File: src/rtl/tile_render_pipe_if.sv
// tile_render_pipe_if: pixel stream, memory, cursor and palette-write bundle of the render stage
// master: timing generator / memories / CPU side; slave: tile_render_pipe
// in to pipe: drawX/drawY/syncs/vde_in, map_rdata, rom_rdata, cursor_col/row, pal_we/addr/wdata
// out of pipe: map_addr, rom_addr, red/green/blue, hsync/vsync/vde
interface tile_render_pipe_if;
  logic [9:0] drawX, drawY;
  logic hsync_in, vsync_in, vde_in;
  logic [10:0] map_addr;
  logic [7:0] map_rdata;
  logic [15:0] rom_addr;
  logic [3:0] rom_rdata;
  logic [5:0] cursor_col;
  logic [4:0] cursor_row;
  logic pal_we;
  logic [3:0] pal_addr;
  logic [23:0] pal_wdata;
  logic [7:0] red, green, blue;
  logic hsync, vsync, vde;
  modport master (
    output drawX, drawY, hsync_in, vsync_in, vde_in, map_rdata, rom_rdata,
           cursor_col, cursor_row, pal_we, pal_addr, pal_wdata,
    input  map_addr, rom_addr, red, green, blue, hsync, vsync, vde
  );
  modport slave (
    input  drawX, drawY, hsync_in, vsync_in, vde_in, map_rdata, rom_rdata,
           cursor_col, cursor_row, pal_we, pal_addr, pal_wdata,
    output map_addr, rom_addr, red, green, blue, hsync, vsync, vde
  );
endinterface

File: src/rtl/tile_render_pipe.sv
// tile_render_pipe: 3-cycle tile-map -> sprite ROM -> palette renderer with cursor outline
// clk_25MHz/reset: pixel clock, sync active-high reset; bus: tile_render_pipe_if.slave
module tile_render_pipe #(
  parameter int MAP_COLS = 40,
  parameter int MAP_ROWS = 30,
  parameter logic [23:0] BG_COLOR = 24'h202020,
  parameter logic [23:0] CURSOR_COLOR = 24'hFFFF00
) (
  input logic clk_25MHz,
  input logic reset,
  tile_render_pipe_if.slave bus
);
  localparam logic [5:0] COLS = 6'(MAP_COLS);
  localparam logic [4:0] ROWS = 5'(MAP_ROWS);
  localparam logic [9:0] XPIX = 10'(MAP_COLS * 16);
  localparam logic [9:0] YPIX = 10'(MAP_ROWS * 16);
  logic [5:0] col, row;
  logic [3:0] xoff_q, yoff_q;
  logic hit1_q, inmap1_q, vde1_q, hs1_q, vs1_q;
  logic [7:0] elem_q;
  logic hit2_q, inmap2_q, vde2_q, hs2_q, vs2_q;
  logic [23:0] rgb_q;
  logic hs_q, vs_q, vde_q;
  logic [23:0] pal_q [16];
  logic hit_d, inmap_d;
  logic [23:0] color_d;
  assign col = bus.drawX[9:4];
  assign row = bus.drawY[9:4];
  // row*40 as row*32 + row*8
  assign bus.map_addr = {row, 5'b0} + {2'b0, row, 3'b0} + {5'b0, col};
  assign bus.rom_addr = {bus.map_rdata, yoff_q, xoff_q};
  // out-of-range cursor never matches, so no outline appears anywhere
  assign hit_d = col == bus.cursor_col && row == {1'b0, bus.cursor_row} &&
                 bus.cursor_col < COLS && bus.cursor_row < ROWS &&
                 (~|bus.drawX[3:0] || &bus.drawX[3:0] || ~|bus.drawY[3:0] || &bus.drawY[3:0]);
  assign inmap_d = bus.drawX < XPIX && bus.drawY < YPIX;
  always_comb begin
    color_d = !vde2_q ? 24'h000000 :
              !inmap2_q ? BG_COLOR :
              hit2_q ? CURSOR_COLOR :
              elem_q == 8'd0 ? BG_COLOR :
              bus.rom_rdata == 4'd0 ? BG_COLOR : pal_q[bus.rom_rdata];
  end
  always_ff @(posedge clk_25MHz) begin
    if (reset) begin
      {xoff_q, yoff_q, hit1_q, inmap1_q, vde1_q, hs1_q, vs1_q} <= '0;
      {elem_q, hit2_q, inmap2_q, vde2_q, hs2_q, vs2_q} <= '0;
      {rgb_q, hs_q, vs_q, vde_q} <= '0;
      for (int i = 0; i < 16; i++) pal_q[i] <= {3{i[3:0], i[3:0]}};
    end else begin
      xoff_q <= bus.drawX[3:0];
      yoff_q <= bus.drawY[3:0];
      hit1_q <= hit_d;
      inmap1_q <= inmap_d;
      vde1_q <= bus.vde_in;
      hs1_q <= bus.hsync_in;
      vs1_q <= bus.vsync_in;
      elem_q <= bus.map_rdata;
      hit2_q <= hit1_q;
      inmap2_q <= inmap1_q;
      vde2_q <= vde1_q;
      hs2_q <= hs1_q;
      vs2_q <= vs1_q;
      rgb_q <= color_d;
      hs_q <= hs2_q;
      vs_q <= vs2_q;
      vde_q <= vde2_q;
      if (bus.pal_we) pal_q[bus.pal_addr] <= bus.pal_wdata;
    end
  end
  assign {bus.red, bus.green, bus.blue} = rgb_q;
  assign bus.hsync = hs_q;
  assign bus.vsync = vs_q;
  assign bus.vde = vde_q;
endmodule

File: src/flat_wrapper.sv
// flat-port wrapper written by rule: the top's interface ports become plain ports
module tile_render_pipe_flat 
#(
  parameter int MAP_COLS = 40,
  parameter int MAP_ROWS = 30,
  parameter logic [23:0] BG_COLOR = 24'h202020,
  parameter logic [23:0] CURSOR_COLOR = 24'hFFFF00
)
  (clk_25MHz, reset, bus_drawX, bus_drawY, bus_hsync_in, bus_vsync_in, bus_vde_in, bus_map_rdata, bus_rom_rdata, bus_cursor_col, bus_cursor_row, bus_pal_we, bus_pal_addr, bus_pal_wdata, bus_map_addr, bus_rom_addr, bus_red, bus_green, bus_blue, bus_hsync, bus_vsync, bus_vde);
  tile_render_pipe_if bus_i ();
  input logic clk_25MHz;
  input logic reset;
  input wire logic [$bits(bus_i.drawX)-1:0] bus_drawX;
  input wire logic [$bits(bus_i.drawY)-1:0] bus_drawY;
  input wire logic [$bits(bus_i.hsync_in)-1:0] bus_hsync_in;
  input wire logic [$bits(bus_i.vsync_in)-1:0] bus_vsync_in;
  input wire logic [$bits(bus_i.vde_in)-1:0] bus_vde_in;
  input wire logic [$bits(bus_i.map_rdata)-1:0] bus_map_rdata;
  input wire logic [$bits(bus_i.rom_rdata)-1:0] bus_rom_rdata;
  input wire logic [$bits(bus_i.cursor_col)-1:0] bus_cursor_col;
  input wire logic [$bits(bus_i.cursor_row)-1:0] bus_cursor_row;
  input wire logic [$bits(bus_i.pal_we)-1:0] bus_pal_we;
  input wire logic [$bits(bus_i.pal_addr)-1:0] bus_pal_addr;
  input wire logic [$bits(bus_i.pal_wdata)-1:0] bus_pal_wdata;
  output wire logic [$bits(bus_i.map_addr)-1:0] bus_map_addr;
  output wire logic [$bits(bus_i.rom_addr)-1:0] bus_rom_addr;
  output wire logic [$bits(bus_i.red)-1:0] bus_red;
  output wire logic [$bits(bus_i.green)-1:0] bus_green;
  output wire logic [$bits(bus_i.blue)-1:0] bus_blue;
  output wire logic [$bits(bus_i.hsync)-1:0] bus_hsync;
  output wire logic [$bits(bus_i.vsync)-1:0] bus_vsync;
  output wire logic [$bits(bus_i.vde)-1:0] bus_vde;
  assign bus_i.drawX = bus_drawX;
  assign bus_i.drawY = bus_drawY;
  assign bus_i.hsync_in = bus_hsync_in;
  assign bus_i.vsync_in = bus_vsync_in;
  assign bus_i.vde_in = bus_vde_in;
  assign bus_i.map_rdata = bus_map_rdata;
  assign bus_i.rom_rdata = bus_rom_rdata;
  assign bus_i.cursor_col = bus_cursor_col;
  assign bus_i.cursor_row = bus_cursor_row;
  assign bus_i.pal_we = bus_pal_we;
  assign bus_i.pal_addr = bus_pal_addr;
  assign bus_i.pal_wdata = bus_pal_wdata;
  assign bus_map_addr = bus_i.map_addr;
  assign bus_rom_addr = bus_i.rom_addr;
  assign bus_red = bus_i.red;
  assign bus_green = bus_i.green;
  assign bus_blue = bus_i.blue;
  assign bus_hsync = bus_i.hsync;
  assign bus_vsync = bus_i.vsync;
  assign bus_vde = bus_i.vde;
  tile_render_pipe #(.MAP_COLS(MAP_COLS), .MAP_ROWS(MAP_ROWS), .BG_COLOR(BG_COLOR), .CURSOR_COLOR(CURSOR_COLOR)) u_core (.clk_25MHz(clk_25MHz), .reset(reset), .bus(bus_i));
endmodule
File: config.mk
export PLATFORM = asap7
export DESIGN_NAME = tile_render_pipe_flat
export DESIGN_NICKNAME = d
export VERILOG_FILES = /design/src/rtl/tile_render_pipe_if.sv /design/src/rtl/tile_render_pipe.sv /design/src/flat_wrapper.sv
export SDC_FILE = /design/constraint.sdc
export NUM_CORES = 1
export LEC_CHECK = 0
export BUFFER_PORTS_ARGS = -buffer_cell BUFx2_ASAP7_75t_R
export CAP_MARGIN = 20
export CORE_MARGIN = 2
export CORE_UTILIZATION = 55
export CORNER = TC
export CTS_CLUSTER_SIZE = 20
export DETAILED_ROUTE_END_ITERATION = 10
export PLACE_DENSITY = 0.78
export SYNTH_ARGS = -nofsm -noshare
export SYNTH_HDL_FRONTEND = slang
export SYNTH_SLANG_ARGS = --single-unit
export TNS_END_PERCENT = 100
File: constraint.sdc
# times in ps, capacitances in fF
create_clock -name clk_25MHz -period 330 [get_ports clk_25MHz]
set_input_delay 16.5 -clock clk_25MHz [delete_from_list [all_inputs] [get_ports clk_25MHz]]
set_output_delay 16.5 -clock clk_25MHz [all_outputs]
set_load 5 [all_outputs]
Word-level counts from Yosys, hierarchy flattened --
Memory sizes are Yosys's and may differ from the RTL's. Cells that the tools add are included.
Storage, ports and cells: word-level logic and storage cells 62, output and inout port bits 54, flip-flop bits (word level) 53, RAM bits 384, bits of input ports 77, memories kept 1
Memory list:
- u_core.pal_q | words 16, width 24, rd ports 1, clocked after Yosys merged registers in 0, wr ports 16, line tile_render_pipe.sv:24 | logic [23:0] pal_q [16];
Operators by class: mux-type cells 12, add/sub/neg operators 2, equal/unequal tests 2, order comparisons 4, reductions and logical operators 20, bitwise operators 2
Operators with widths (number):
- $mux W24 | 4
- $reduce_or A24 Y1 | 1
- $mux W22 | 1
- $add A11 B6 Y11 | 1
- $add A11 B9 Y11 | 1
- $lt A10 B10 Y1 const B | 1
- $lt A10 B9 Y1 const B | 1
- $logic_not A8 Y1 | 1
- $reduce_and A4 Y1 | 2
- $reduce_or A4 Y1 | 2
- $eq A6 B5 Y1 | 1
- $eq A6 B6 Y1 | 1
- $lt A6 B6 Y1 const B | 1
- $mux W1 | 6
- $reduce_or A6 Y1 | 1
- $logic_and A1 B1 Y1 | 5
- $lt A5 B5 Y1 const B | 1
- $logic_not A4 Y1 | 1
- $mux W4 | 1
- $logic_or A1 B1 Y1 | 3
- $reduce_or A3 Y1 | 1
- $logic_not A1 Y1 | 2
- $not A1 Y1 | 2
- $reduce_or A2 Y1 | 1

Depth between registers and ports, before layout --
Gate-level depths: netlist (run 1).
word-level depth 6, mapped depth 10, mapped depth without buffers 10

Least setup slack after synthesis (run 1) --
No wires, ideal clock.
kind input to output, start input port bus_drawY[6], end output port bus_map_addr[9], cell stages on the path 10, setup slack -57.0 ps, buffers on the path 1, arrival 370.5 ps, cell sequence BUFx2 INVx1 FAx1 AND2x2 FAx1 INVx1 AND3x1 OA21x2 AO21x1 AO221x1
Between the ends: longest elaborated chain between the ends 2
Ends and longest elaborated chain:
- start: declaration | line flat_wrapper.sv:14 | input wire logic [$bits(bus_i.drawY)-1:0] bus_drawY;
- $add A11 B9 Y11 | line tile_render_pipe.sv:30 | assign bus.map_addr = {row, 5'b0} + {2'b0, row, 3'b0} + {5'b0, col};
- $add A11 B6 Y11 | line tile_render_pipe.sv:30
- end: declaration | line flat_wrapper.sv:25 | output wire logic [$bits(bus_i.map_addr)-1:0] bus_map_addr;
No other way between the ends.

Final worst setup path (run 1) --
start input port bus_drawX[9], end output port bus_map_addr[9]
Between the ends: longest elaborated chain between the ends 1
Ends and longest elaborated chain:
- start: declaration | line flat_wrapper.sv:13 | input wire logic [$bits(bus_i.drawX)-1:0] bus_drawX;
- $add A11 B6 Y11 | line tile_render_pipe.sv:30
No other way between the ends.

==> results of run 1 <==
==> state kept, by name, indices dropped and copies added (netlist names), 4 cells and up <==
name,count
u_core.pal_q,384
u_core.elem_q,8
u_core.yoff_q,4
u_core.rgb_q,24
u_core.xoff_q,4
==> power by group <==
group / internal [mW] / total, mW / switching (mW)
Sequential: 1.61 / 1.63 / 0.0160
Combinational: 0.183 / 0.400 / 0.217
Clock: 0.496 / 1.02 / 0.519
Total: 2.29 / 3.04 / 0.752
==> metrics by stage <==
stage / setup TNS, ps / setup slack [ps] / std cells
after floorplan: -26.6 / -26.6 / 2495
after detailed placement: -27.5 / -26.3 / 2623
after CTS: 0 / 0.564 / 2801
after global placement: -27.0 / -27.0 / 2623
final: -13.6 / -13.6 / 2800
after global routing: -19.6 / -19.6 / 2800
==> placed cells by master, fill, tap and decap left out, types with 2 or more instances in the layout <==
cell and count:
NAND2x1 193, DFFHQNx1 437, NOR2x1 22, BUFx16f 22, AND3x1 39, OR3x1 292, AND4x1 10, OA21x2 409
BUFx6f 20, OR2x2 3, FAx1 3, OAI21x1 115, AND2x2 40, NAND2x2 4, BUFx3 42, BUFx2 270
XNOR2x2 5, BUFx10 3, XOR2x2 13, BUFx8 4, AO32x1 2, INVx3 2, INVx1 350, OA211x2 191
AND2x4 6, OR4x1 7, BUFx4f 2, AO21x1 102, INVx2 3
==> per-layer routing <==
metal	GRT usage	wire length, um
M2	0.256	2540
M3	0.225	3490
M4	0.0335	1060
M5	0.0154	130
M6	0	0
M7	0	0
==> timing repair <==
item                       4_1_cts  5_1_grt
cloned                           0        0
setup endpoints to repair        2        3
hold endpoints to repair       410        0
pin swaps                        5        8
hold buffers                   147        0
setup buffers                    4        0
gates resized for setup          9        7
==> logic make-up (layout without fill, tap and decap cells) <==
kind of cell / Yosys count / after routing / synth area share
flops: 437 / 437 / 0.413
simple gates: 619 / 619 / 0.179
buf+inv: 591 / 722 / 0.112
compound gates: 826 / 826 / 0.284
xor+xnor: 18 / 18 / 0.00935
fa+ha+maj: 4 / 4 / 0.00241
==> worst max-delay path: cells and delay by family <==
kind	cells	cell delay [ps]
AO/OA/AOI/OAI	3	81
AND/OR/NAND/NOR	2	56
adder cells (fa/ha/maj)	2	100
buffers and inverters	4	71
==> final cells by class <==
class | count | area, sq um | share of cell area
multi-input cells | 1467 | 147 | 0.444
flip-flops and latches | 437 | 127 | 0.385
repair buffers | 339 | 27.9 | 0.0844
inverters | 356 | 15.7 | 0.0476
clock buffers | 27 | 7.77 | 0.0235
well taps | 174 | 5.07 | 0.0153
==> final timing paths <==
check                                            to  slack, ps  depth (start not counted)
hold / removal    u_core.pal_q[3][17]$_SDFFCE_PN1P_          2                          4
setup reg to reg        u_core.rgb_q[17]$_SDFF_PP0_         45                          5
hold reg to reg            u_core.vde2_q$_SDFF_PP0_         49                          1
setup / recovery                    bus_map_addr[9]        -14                         11
==> impl_metrics.py, run 1 <==
metrics = {
    "timing": {
        "min_period_ps": 344,
        "worst_pin_slew_ps": 270,
        "period_share": 1.04,
        "slew-limit-headroom": 0.156,
        "rsz0062_at_grt": "yes",
        "whs_ps": 2.00,
        "max_freq_mhz": 2910,
        "setup_violations": 1,
        "layout_setup_ws_ps": -13.6,
        "hold_violations": 0,
        "finClkSkew_ps": 9.54,
        "slew_violations": 0,
    },
    "die": {
        "start_util": 0.557,
        "die_area_sq_um": 767,
        "placementRows": 87,
        "die_w_um": 27.7,
        "dieHeight_um": 27.7,
        "ios": 131,
        "core_sq_um": 554,
    },
    "synthesis": {
        "ys_types": 36,
        "synthMostInstantiatedCell": "DFFHQNx1",
        "synth_top_cell_area_share": 0.413,
        "synth_cells": 2495,
        "syn_area_sq_um": 309,
        "synth.area.top_cells": "DFFHQNx1 41%, OA21x2 14%, OR3x1 8.3%",
        "ys_ff_latch": 437,
        "ys_seq_area_frac": 0.413,
        "ys_async_sr_fraction": 0,
        "synth_top_area_cell": "DFFHQNx1",
        "synth-main-ff-cell": "DFFHQNx1",
        "syn_avg_cell_area_sq_um": 0.124,
        "ys_top_cells_by_count": "437 x DFFHQNx1, 409 x OA21x2, 355 x INVx1",
        "yosys_warnings": 1,
        "synth_nets": 2575,
    },
    "cts": {
        "clock_latency_ps": 96,
        "cts_root_buffer": "BUFx8",
        "clk_pin_slew_ps": 17,
        "clk_path_buf_depth": 3,
        "h-tree-depth": 1,
        "cts_tree": "done",
        "clock_sinks": 437,
        "cts_buffers": 25,
    },
    "global_routing": {
        "grt_start_max_net_pins": 130,
        "grt_pass1_wl_mm": 11.0,
        "grt_pass1_vias": 20437,
        "grt_overflow": 0,
        "track_usage": 0.109,
    },
    "hold_path": {
        "min-delay-start": "bus_pal_wdata[17]",
        "holdCritPathClass": "input pin to flop",
    },
    "setup_path": {
        "cp-end-kind": "primary output",
        "cp.arrival_ps": 327,
        "slowest_delay_ps": 68,
        "path_cells": "BUFx4f > INVx3 > FAx1 > AND2x2 > FAx1 > INVx1 > AND3x1 > OA21x2 > AO21x1 > AO221x2 > BUFx6f",
        "cp_slowest_cell": "FAx1",
        "startpoint": "bus_drawX[9]",
        "cp.required_ps": 314,
        "crit_path_start_kind": "input pin",
        "cp_max_fo": 3,
        "worstSetupPathType": "input pin to primary output",
        "cp_common_cell": "FAx1",
        "r2r-start": "u_core.elem_q[2]$_SDFF_PP0_",
    },
    "detailed_routing": {
        "drt_iter0_drc": 625,
        "dr_total_vias": 22860,
        "vias_per_cell": 8.16,
        "wl_per_cell_um": 2.58,
        "drtPass1Iterations": 4,
        "wl_mm": 7.22,
        "final_antenna_net_count": 0,
        "drc": 0,
    },
    "placed_design": {
        "dp.final_hpwl_mm": 4.42,
        "io_buffer_count": 130,
        "postPlaceCellArea_sq_um": 311,
        "gp_congestion": 0.572,
    },
    "pwr": {
        "ir_worst_vdd_mv": 4.49,
        "powerDensity_nw_per_um2": 9200,
        "power_leakage_nw": 330,
        "power_mw": 3.04,
    },
    "status": {
        "violations": "setup timing",
        "outcome": "finished, violations left",
    },
    "flow_run": {
        "cap_violations": 0,
    },
    "final_layout": {
        "nFillCells": 2723,
        "fin_area_sq_um": 331,
        "fin_nets": 2706,
        "antenna_cells": 0,
        "fin_util": 0.597,
        "drive_gt1_frac": 0.399,
        "synthToLayoutAreaGrowth_pct": 7.08,
    },
}
Note: power is estimated with default switching activity, not from simulation.
==> run 2, diff against run 1 <==
--- a/config.mk
+++ b/config.mk
@@ -5,14 +5,14 @@
 export SDC_FILE = /design/constraint.sdc
 export NUM_CORES = 1
 export LEC_CHECK = 0
-export BUFFER_PORTS_ARGS = -buffer_cell BUFx2_ASAP7_75t_R
 export CAP_MARGIN = 20
-export CORE_MARGIN = 2
-export CORE_UTILIZATION = 55
+export CORE_MARGIN = 1
+export CORE_UTILIZATION = 57
 export CORNER = TC
 export CTS_CLUSTER_SIZE = 20
 export DETAILED_ROUTE_END_ITERATION = 10
-export PLACE_DENSITY = 0.78
+export DONT_BUFFER_PORTS = 1
+export PLACE_DENSITY_LB_ADDON = 0.08
 export SYNTH_ARGS = -nofsm -noshare
 export SYNTH_HDL_FRONTEND = slang
 export SYNTH_SLANG_ARGS = --single-unit
==> impl_metrics.py, run 2 (synthesis gave the netlist of run 1 again) <==
metrics = {
    "status": {
        "outcome": "finished, violations left",
        "violations": "slew limit",
    },
    "final_layout": {
        "fin_util": 0.615,
        "fin_area_sq_um": 328,
        "largest_reg_flops": 384,
        "antenna_cells": 0,
        "synthToLayoutAreaGrowth_pct": 6.13,
        "drive_gt1_frac": 0.393,
        "final_common_cell": "DFFHQNx1",
        "layout_common_cells": "437 x DFFHQNx1, 409 x OA21x2, 352 x INVx1",
        "reg.largest.list": "u_core.pal_q (384), u_core.rgb_q (24), u_core.elem_q (8)",
        "regMostFlops": "u_core.pal_q",
        "fin_nets": 2679,
    },
    "timing": {
        "layout_setup_ws_ps": 2.06,
        "final.setup.tns_ps": 0,
        "finClkSkew_ps": 12.0,
        "slew-limit-headroom": -0.447,
        "slew_violations": 108,
        "max_freq_mhz": 3050,
        "period_share": 0.994,
        "worst_pin_slew_ps": 463,
        "setup_violations": 0,
        "hold_violations": 0,
        "min_period_ps": 328,
    },
    "setup_path": {
        "startpoint": "bus_drawX[9]",
        "cp_max_fo": 4,
        "slowest_delay_ps": 82,
        "r2r_end": "u_core.rgb_q[17]$_SDFF_PP0_",
        "worstSetupPathType": "input pin to primary output",
        "r2r_cells": 5,
        "cp.required_ps": 314,
        "r2r-start": "u_core.elem_q[5]$_SDFF_PP0_",
        "path_delay_family": "adder cells",
        "cp.arrival_ps": 311,
        "endpoint": "bus_map_addr[9]",
        "path_cells": "INVx1 > FAx1 > AND2x2 > FAx1 > INVx1 > AND3x1 > OA21x2 > AO21x1 > AO221x2",
        "r2r_slack_ps": 32,
        "crit_path_start_kind": "input pin",
        "cp-end-kind": "primary output",
        "path_buf_inv": 2,
        "cp_num_cells": 9,
        "cp_slowest_cell": "FAx1",
    },
    "detailed_routing": {
        "vias_per_cell": 8.33,
        "drtPass1Iterations": 4,
        "final_antenna_net_count": 0,
        "drt_iter0_drc": 505,
        "drc": 0,
        "wl_mm": 7.65,
        "wl_per_cell_um": 2.76,
        "dr_total_vias": 23070,
    },
    "die": {
        "dieHeight_um": 25.3,
        "start_util": 0.579,
        "core_sq_um": 533,
        "placementRows": 85,
        "ios": 131,
        "die_w_um": 25.3,
        "die_area_sq_um": 639,
    },
    "global_routing": {
        "grt_start_max_net_pins": 258,
        "grt_overflow": 0,
        "grt_pass1_vias": 19993,
        "grt_pass1_wl_mm": 11.3,
        "use_m2": 0.347,
        "grt_util_m3": 0.276,
        "grt_use_m4": 0.0330,
        "busiest_layer": "M2",
        "track_usage": 0.139,
    },
    "cts": {
        "clk_path_buf_depth": 3,
        "cts_buffers": 25,
        "clock_latency_ps": 100,
        "clock_sinks": 437,
        "h-tree-depth": 1,
        "clk_pin_slew_ps": 17,
        "cts_tree": "done",
        "cts_root_buffer": "BUFx8",
    },
    "pwr": {
        "powerDensity_nw_per_um2": 9180,
        "seqPwrFrac": 0.540,
        "swShare": 0.240,
        "internal-power_mw": 2.29,
        "power_leakage_nw": 327,
        "power_mw": 3.01,
        "power_frac_clock": 0.342,
        "ir_worst_vdd_mv": 3.84,
        "comb_power_share": 0.118,
        "p_sw_mw": 0.722,
    },
    "placed_design": {
        "dp.final_hpwl_mm": 4.17,
        "post-place-ws_ps": -12.3,
        "io_buffer_count": 0,
        "postPlaceCellArea_sq_um": 298,
        "gp_congestion": 0.574,
    },
    "hold_path": {
        "holdCritPathClass": "input pin to flop",
    },
    "flow_run": {
        "cap_violations": 0,
    },
}
run 2: cell count changes in the layout (fill, tap and decap cells not counted), moves of 2 or more:
cell    before  now
BUFx10       3    1
BUFx2      270  277
BUFx3       42   20
BUFx4f       2    0
BUFx6f      20   13
INVx1      350  352
run 2: what timing repair did:
action,4_1_cts,5_1_grt
setup buffers,0,2
endpoints found under the setup margin,0,1
hold buffers,275,1
endpoints found under the hold margin,437,20
run 2: layout make-up:
cell class	instances	area [sq um]
Clock inverter	1	0.146
Clock buffer	28	7.80
Timing Repair Buffer	312	25.0
Tap cell	170	4.96
Multi-Input combinational cell	1467	147
Inverter	356	15.7
Fill cell	2760	205
Sequential cell	437	127
run 2: worst min-delay path by stage:
stage	start	endpoint	slack, ps	cells after the start
after global routing	bus_vsync_in	u_core.vs1_q$_SDFF_PP0_	0.007	6
after CTS	bus_hsync_in	u_core.hs1_q$_SDFF_PP0_	0.007	6
after global placement	bus_vde_in	u_core.vde1_q$_SDFF_PP0_	23	1
final	bus_map_rdata[7]	u_core.elem_q[7]$_SDFF_PP0_	4	6
after floorplan	bus_map_rdata[0]	u_core.elem_q[0]$_SDFF_PP0_	23	1
after detailed placement	bus_hsync_in	u_core.hs1_q$_SDFF_PP0_	23	1
run 2: power groups by stage:
stage | clock (mW) | sequential, mW | combinational, mW
2_1_floorplan | 0 | 1.68 | 0.303
3_3_place_gp | 0 | 1.68 | 0.234
3_5_place_dp | 0 | 1.68 | 0.235
4_1_cts | 1.03 | 1.63 | 0.342
5_1_grt | 1.07 | 1.62 | 0.367
6_report | 1.03 | 1.63 | 0.356
run 2: metal layers:
layer | routed length (um) | part of all wire
M5 | 148 | 0.019
M6 | 0 | 0
M3 | 3620 | 0.47
M2 | 2920 | 0.38
M4 | 965 | 0.13
M7 | 0 | 0
run 2: per-stage QoR:
stage / hold WS (ps) / cells
after floorplan: 22.5 / 2495
after global placement: 22.7 / 2462
after detailed placement: 22.7 / 2462
after CTS: 0.00665 / 2766
after global routing: 0.00680 / 2771
final: 3.85 / 2771
run 2: worst reg2reg max path, stage delays in order (launching register included):
cell	delay, ps
DFFHQNx1	52
AND4x1	45
AOI221x1	34
AND2x2	51
OA211x2	64
OR3x1	36
==> run 3, diff against run 2 <==
--- a/config.mk
+++ b/config.mk
@@ -5,6 +5,7 @@
 export SDC_FILE = /design/constraint.sdc
 export NUM_CORES = 1
 export LEC_CHECK = 0
+export ABC_AREA = 1
 export CAP_MARGIN = 20
 export CORE_MARGIN = 1
 export CORE_UTILIZATION = 57
@@ -13,6 +14,7 @@
 export DETAILED_ROUTE_END_ITERATION = 10
 export DONT_BUFFER_PORTS = 1
 export PLACE_DENSITY_LB_ADDON = 0.08
+export RECOVER_POWER = 100
 export SYNTH_ARGS = -nofsm -noshare
 export SYNTH_HDL_FRONTEND = slang
 export SYNTH_SLANG_ARGS = --single-unit
==> constraint.sdc (replaced) <==
# times in ps, capacitances in fF
create_clock -name clk_25MHz -period 330 [get_ports clk_25MHz]
set_input_delay 49.5 -clock clk_25MHz [delete_from_list [all_inputs] [get_ports clk_25MHz]]
set_output_delay 49.5 -clock clk_25MHz [all_outputs]
set_load 5 [all_outputs]
==> impl_metrics.py, run 3 <==
metrics = {
    "final_layout": {
        "largest_reg_flops": 384,
        "fin_nets": 2128,
        "layout_common_cells": "437 x DFFHQNx1, 202 x INVx1, 196 x AO21x1",
        "synthToLayoutAreaGrowth_pct": 5.55,
        "fin_cells": 2215,
        "reg.largest.list": "u_core.pal_q (384), u_core.rgb_q (24), u_core.elem_q (8)",
        "final_common_cell": "DFFHQNx1",
        "antenna_cells": 0,
        "fin_util": 0.605,
        "regMostFlops": "u_core.pal_q",
        "fin_area_sq_um": 304,
        "drive_gt1_frac": 0.229,
    },
    "cts": {
        "clock_sinks": 437,
        "cts_tree": "done",
        "cts_root_buffer": "BUFx8",
        "h-tree-depth": 1,
        "cts_buffers": 25,
        "clock_latency_ps": 97,
        "clk_path_buf_depth": 3,
        "clk_pin_slew_ps": 21,
    },
    "setup_path": {
        "cp.arrival_ps": 419,
        "r2r_end": "u_core.rgb_q[11]$_SDFF_PP0_",
        "cp_max_fo": 138,
        "crit_path_start_kind": "input pin",
        "cp.required_ps": 399,
        "worstSetupPathType": "input pin to flop",
        "r2r_slack_ps": 74,
        "cp-end-kind": "flop",
        "r2r_cells": 3,
        "r2r-start": "u_core.inmap2_q$_SDFF_PP0_",
    },
    "global_routing": {
        "grt_overflow": 0,
        "track_usage": 0.147,
        "grt_pass1_vias": 17460,
        "grt_pass1_wl_mm": 10.7,
        "grt_start_max_net_pins": 211,
    },
    "synthesis": {
        "synth_comb_area_leader": "compound AO/OA/AOI/OAI gates",
        "synth.area.top_cells": "DFFHQNx1 44%, AOI22x1 9.8%, AO21x1 5.9%",
        "synthAdderAreaFrac": 0.00212,
        "synth_cells": 1969,
        "ys_seq_area_frac": 0.442,
        "synthMostInstantiatedCell": "DFFHQNx1",
        "ys_types": 39,
        "synth_top_area_cell": "DFFHQNx1",
        "synth_nets": 2049,
        "syn_area_sq_um": 288,
        "synth-main-ff-cell": "DFFHQNx1",
        "synth_compound_area_frac": 0.365,
        "ys_top_cells_by_count": "437 x DFFHQNx1, 201 x INVx1, 196 x AO21x1",
        "synth-simple-area-share": 0.0935,
        "ys_async_sr_fraction": 0,
        "synth_xor_xnor_area_share": 0.0133,
        "synth_top_cell_area_share": 0.442,
        "yosys_warnings": 1,
        "ys_ff_latch": 437,
        "syn_avg_cell_area_sq_um": 0.146,
    },
    "pwr": {
        "internal-power_mw": 2.24,
        "power_frac_clock": 0.338,
        "power_leakage_nw": 254,
        "power_mw": 3.01,
        "comb_power_share": 0.125,
        "ir_worst_vdd_mv": 4.37,
        "powerDensity_nw_per_um2": 9880,
        "p_sw_mw": 0.771,
        "swShare": 0.256,
        "seqPwrFrac": 0.537,
    },
    "hold_path": {
        "whs_endpoint": "u_core.pal_q[11][0]$_SDFFCE_PN1P_",
        "holdCritPathClass": "input pin to flop",
        "whs_path_depth": 2,
        "min-delay-start": "bus_pal_wdata[0]",
    },
    "timing": {
        "rsz0062_at_grt": "yes",
        "finClkSkew_ps": 10.5,
        "slew_violations": 0,
        "min_period_ps": 349,
        "layout_setup_ws_ps": -19.4,
        "final.setup.tns_ps": -444,
        "hold_violations": 0,
        "slew-limit-headroom": 0.180,
        "max_freq_mhz": 2860,
        "setup_violations": 56,
        "period_share": 1.06,
        "worst_pin_slew_ps": 262,
        "whs_ps": 1.09,
    },
    "placed_design": {
        "dp.final_hpwl_mm": 4.41,
        "post-place-cells": 2014,
        "io_buffer_count": 0,
        "gp_congestion": 0.569,
        "post-place-ws_ps": -14.3,
        "postPlaceCellArea_sq_um": 285,
    },
    "detailed_routing": {
        "drc": 0,
        "vias_per_cell": 8.76,
        "drtPass1Iterations": 4,
        "final_antenna_net_count": 0,
        "dr_total_vias": 19393,
        "drt_iter0_drc": 363,
        "wl_per_cell_um": 3.35,
        "wl_mm": 7.41,
    },
    "die": {
        "placementRows": 83,
        "ios": 131,
        "die_w_um": 24.5,
        "die_area_sq_um": 600,
        "dieHeight_um": 24.5,
        "core_sq_um": 503,
        "start_util": 0.573,
    },
    "flow_run": {
        "cap_violations": 0,
    },
    "status": {
        "violations": "setup timing",
        "outcome": "finished, violations left",
    },
}
-- run 3: power groups by stage --
| stage | logic, mW | clock network [mW] | registers [mW] |
|---|---|---|---|
| finish | 0.377 | 1.02 | 1.61 |
| global placement | 0.321 | 0 | 1.67 |
| CTS | 0.366 | 1.01 | 1.62 |
| floorplan | 0.322 | 0 | 1.66 |
| global route | 0.390 | 1.06 | 1.61 |
| detailed placement | 0.323 | 0 | 1.67 |
-- run 3: layout make-up --
class	count	area, sq um
Fill cell	2550	199
Multi-Input combinational cell	1139	136
Tap cell	166	4.84
Sequential cell	437	127
Inverter	218	10.2
Clock buffer	28	7.80
Timing Repair Buffer	227	18.5
-- run 3: cells by family after synthesis --
family	after synthesis
flip-flops	437
XOR/XNOR	24
AO/OA/AOI/OAI	830
AND/OR/NAND/NOR	282
buffers and inverters	393
adder cells (fa/ha/maj)	3
-- run 3: worst max-delay path by stage --
stage | slack, ps | to | depth (start not counted) | startpoint
after global placement | -10 | bus_map_addr[9] | 8 | bus_drawX[9]
after detailed placement | -14 | bus_map_addr[9] | 8 | bus_drawX[9]
after global routing | -20 | bus_map_addr[9] | 8 | bus_drawX[9]
after floorplan | 0.1 | bus_map_addr[9] | 8 | bus_drawX[9]
after CTS | -5 | bus_map_addr[9] | 8 | bus_drawY[4]
final | -19 | u_core.rgb_q[9]$_SDFF_PP0_ | 9 | bus_rom_rdata[0]
-- run 3: metal layers --
metal	GRT usage	part of all wire	vias to the layer above	wire length, um
M7	0	0	-	0
M1	-	-	6981	-
M5	0.0183	0.021	2	157
M6	0	0.00013	0	1
M2	0.360	0.38	10941	2790
M3	0.303	0.49	1328	3610
M4	0.0330	0.12	141	854
-- run 3: critical path, cell delays in order --
cell and delay, ps:
BUFx24 41, INVx1 41, BUFx12 45, AND2x2 62, OAI21x1 15, NOR2x1 15, NOR2x1 14, OAI21x1 17
AOI21x1 18
-- run 3: timing repair --
item                                    4_1_cts  5_1_grt
endpoints found under the setup margin        1        3
setup buffers                                 1        1
resized for setup                             3        0
hold buffers                                167        3
hold endpoints to repair                    206        3
pin swaps                                     3        1
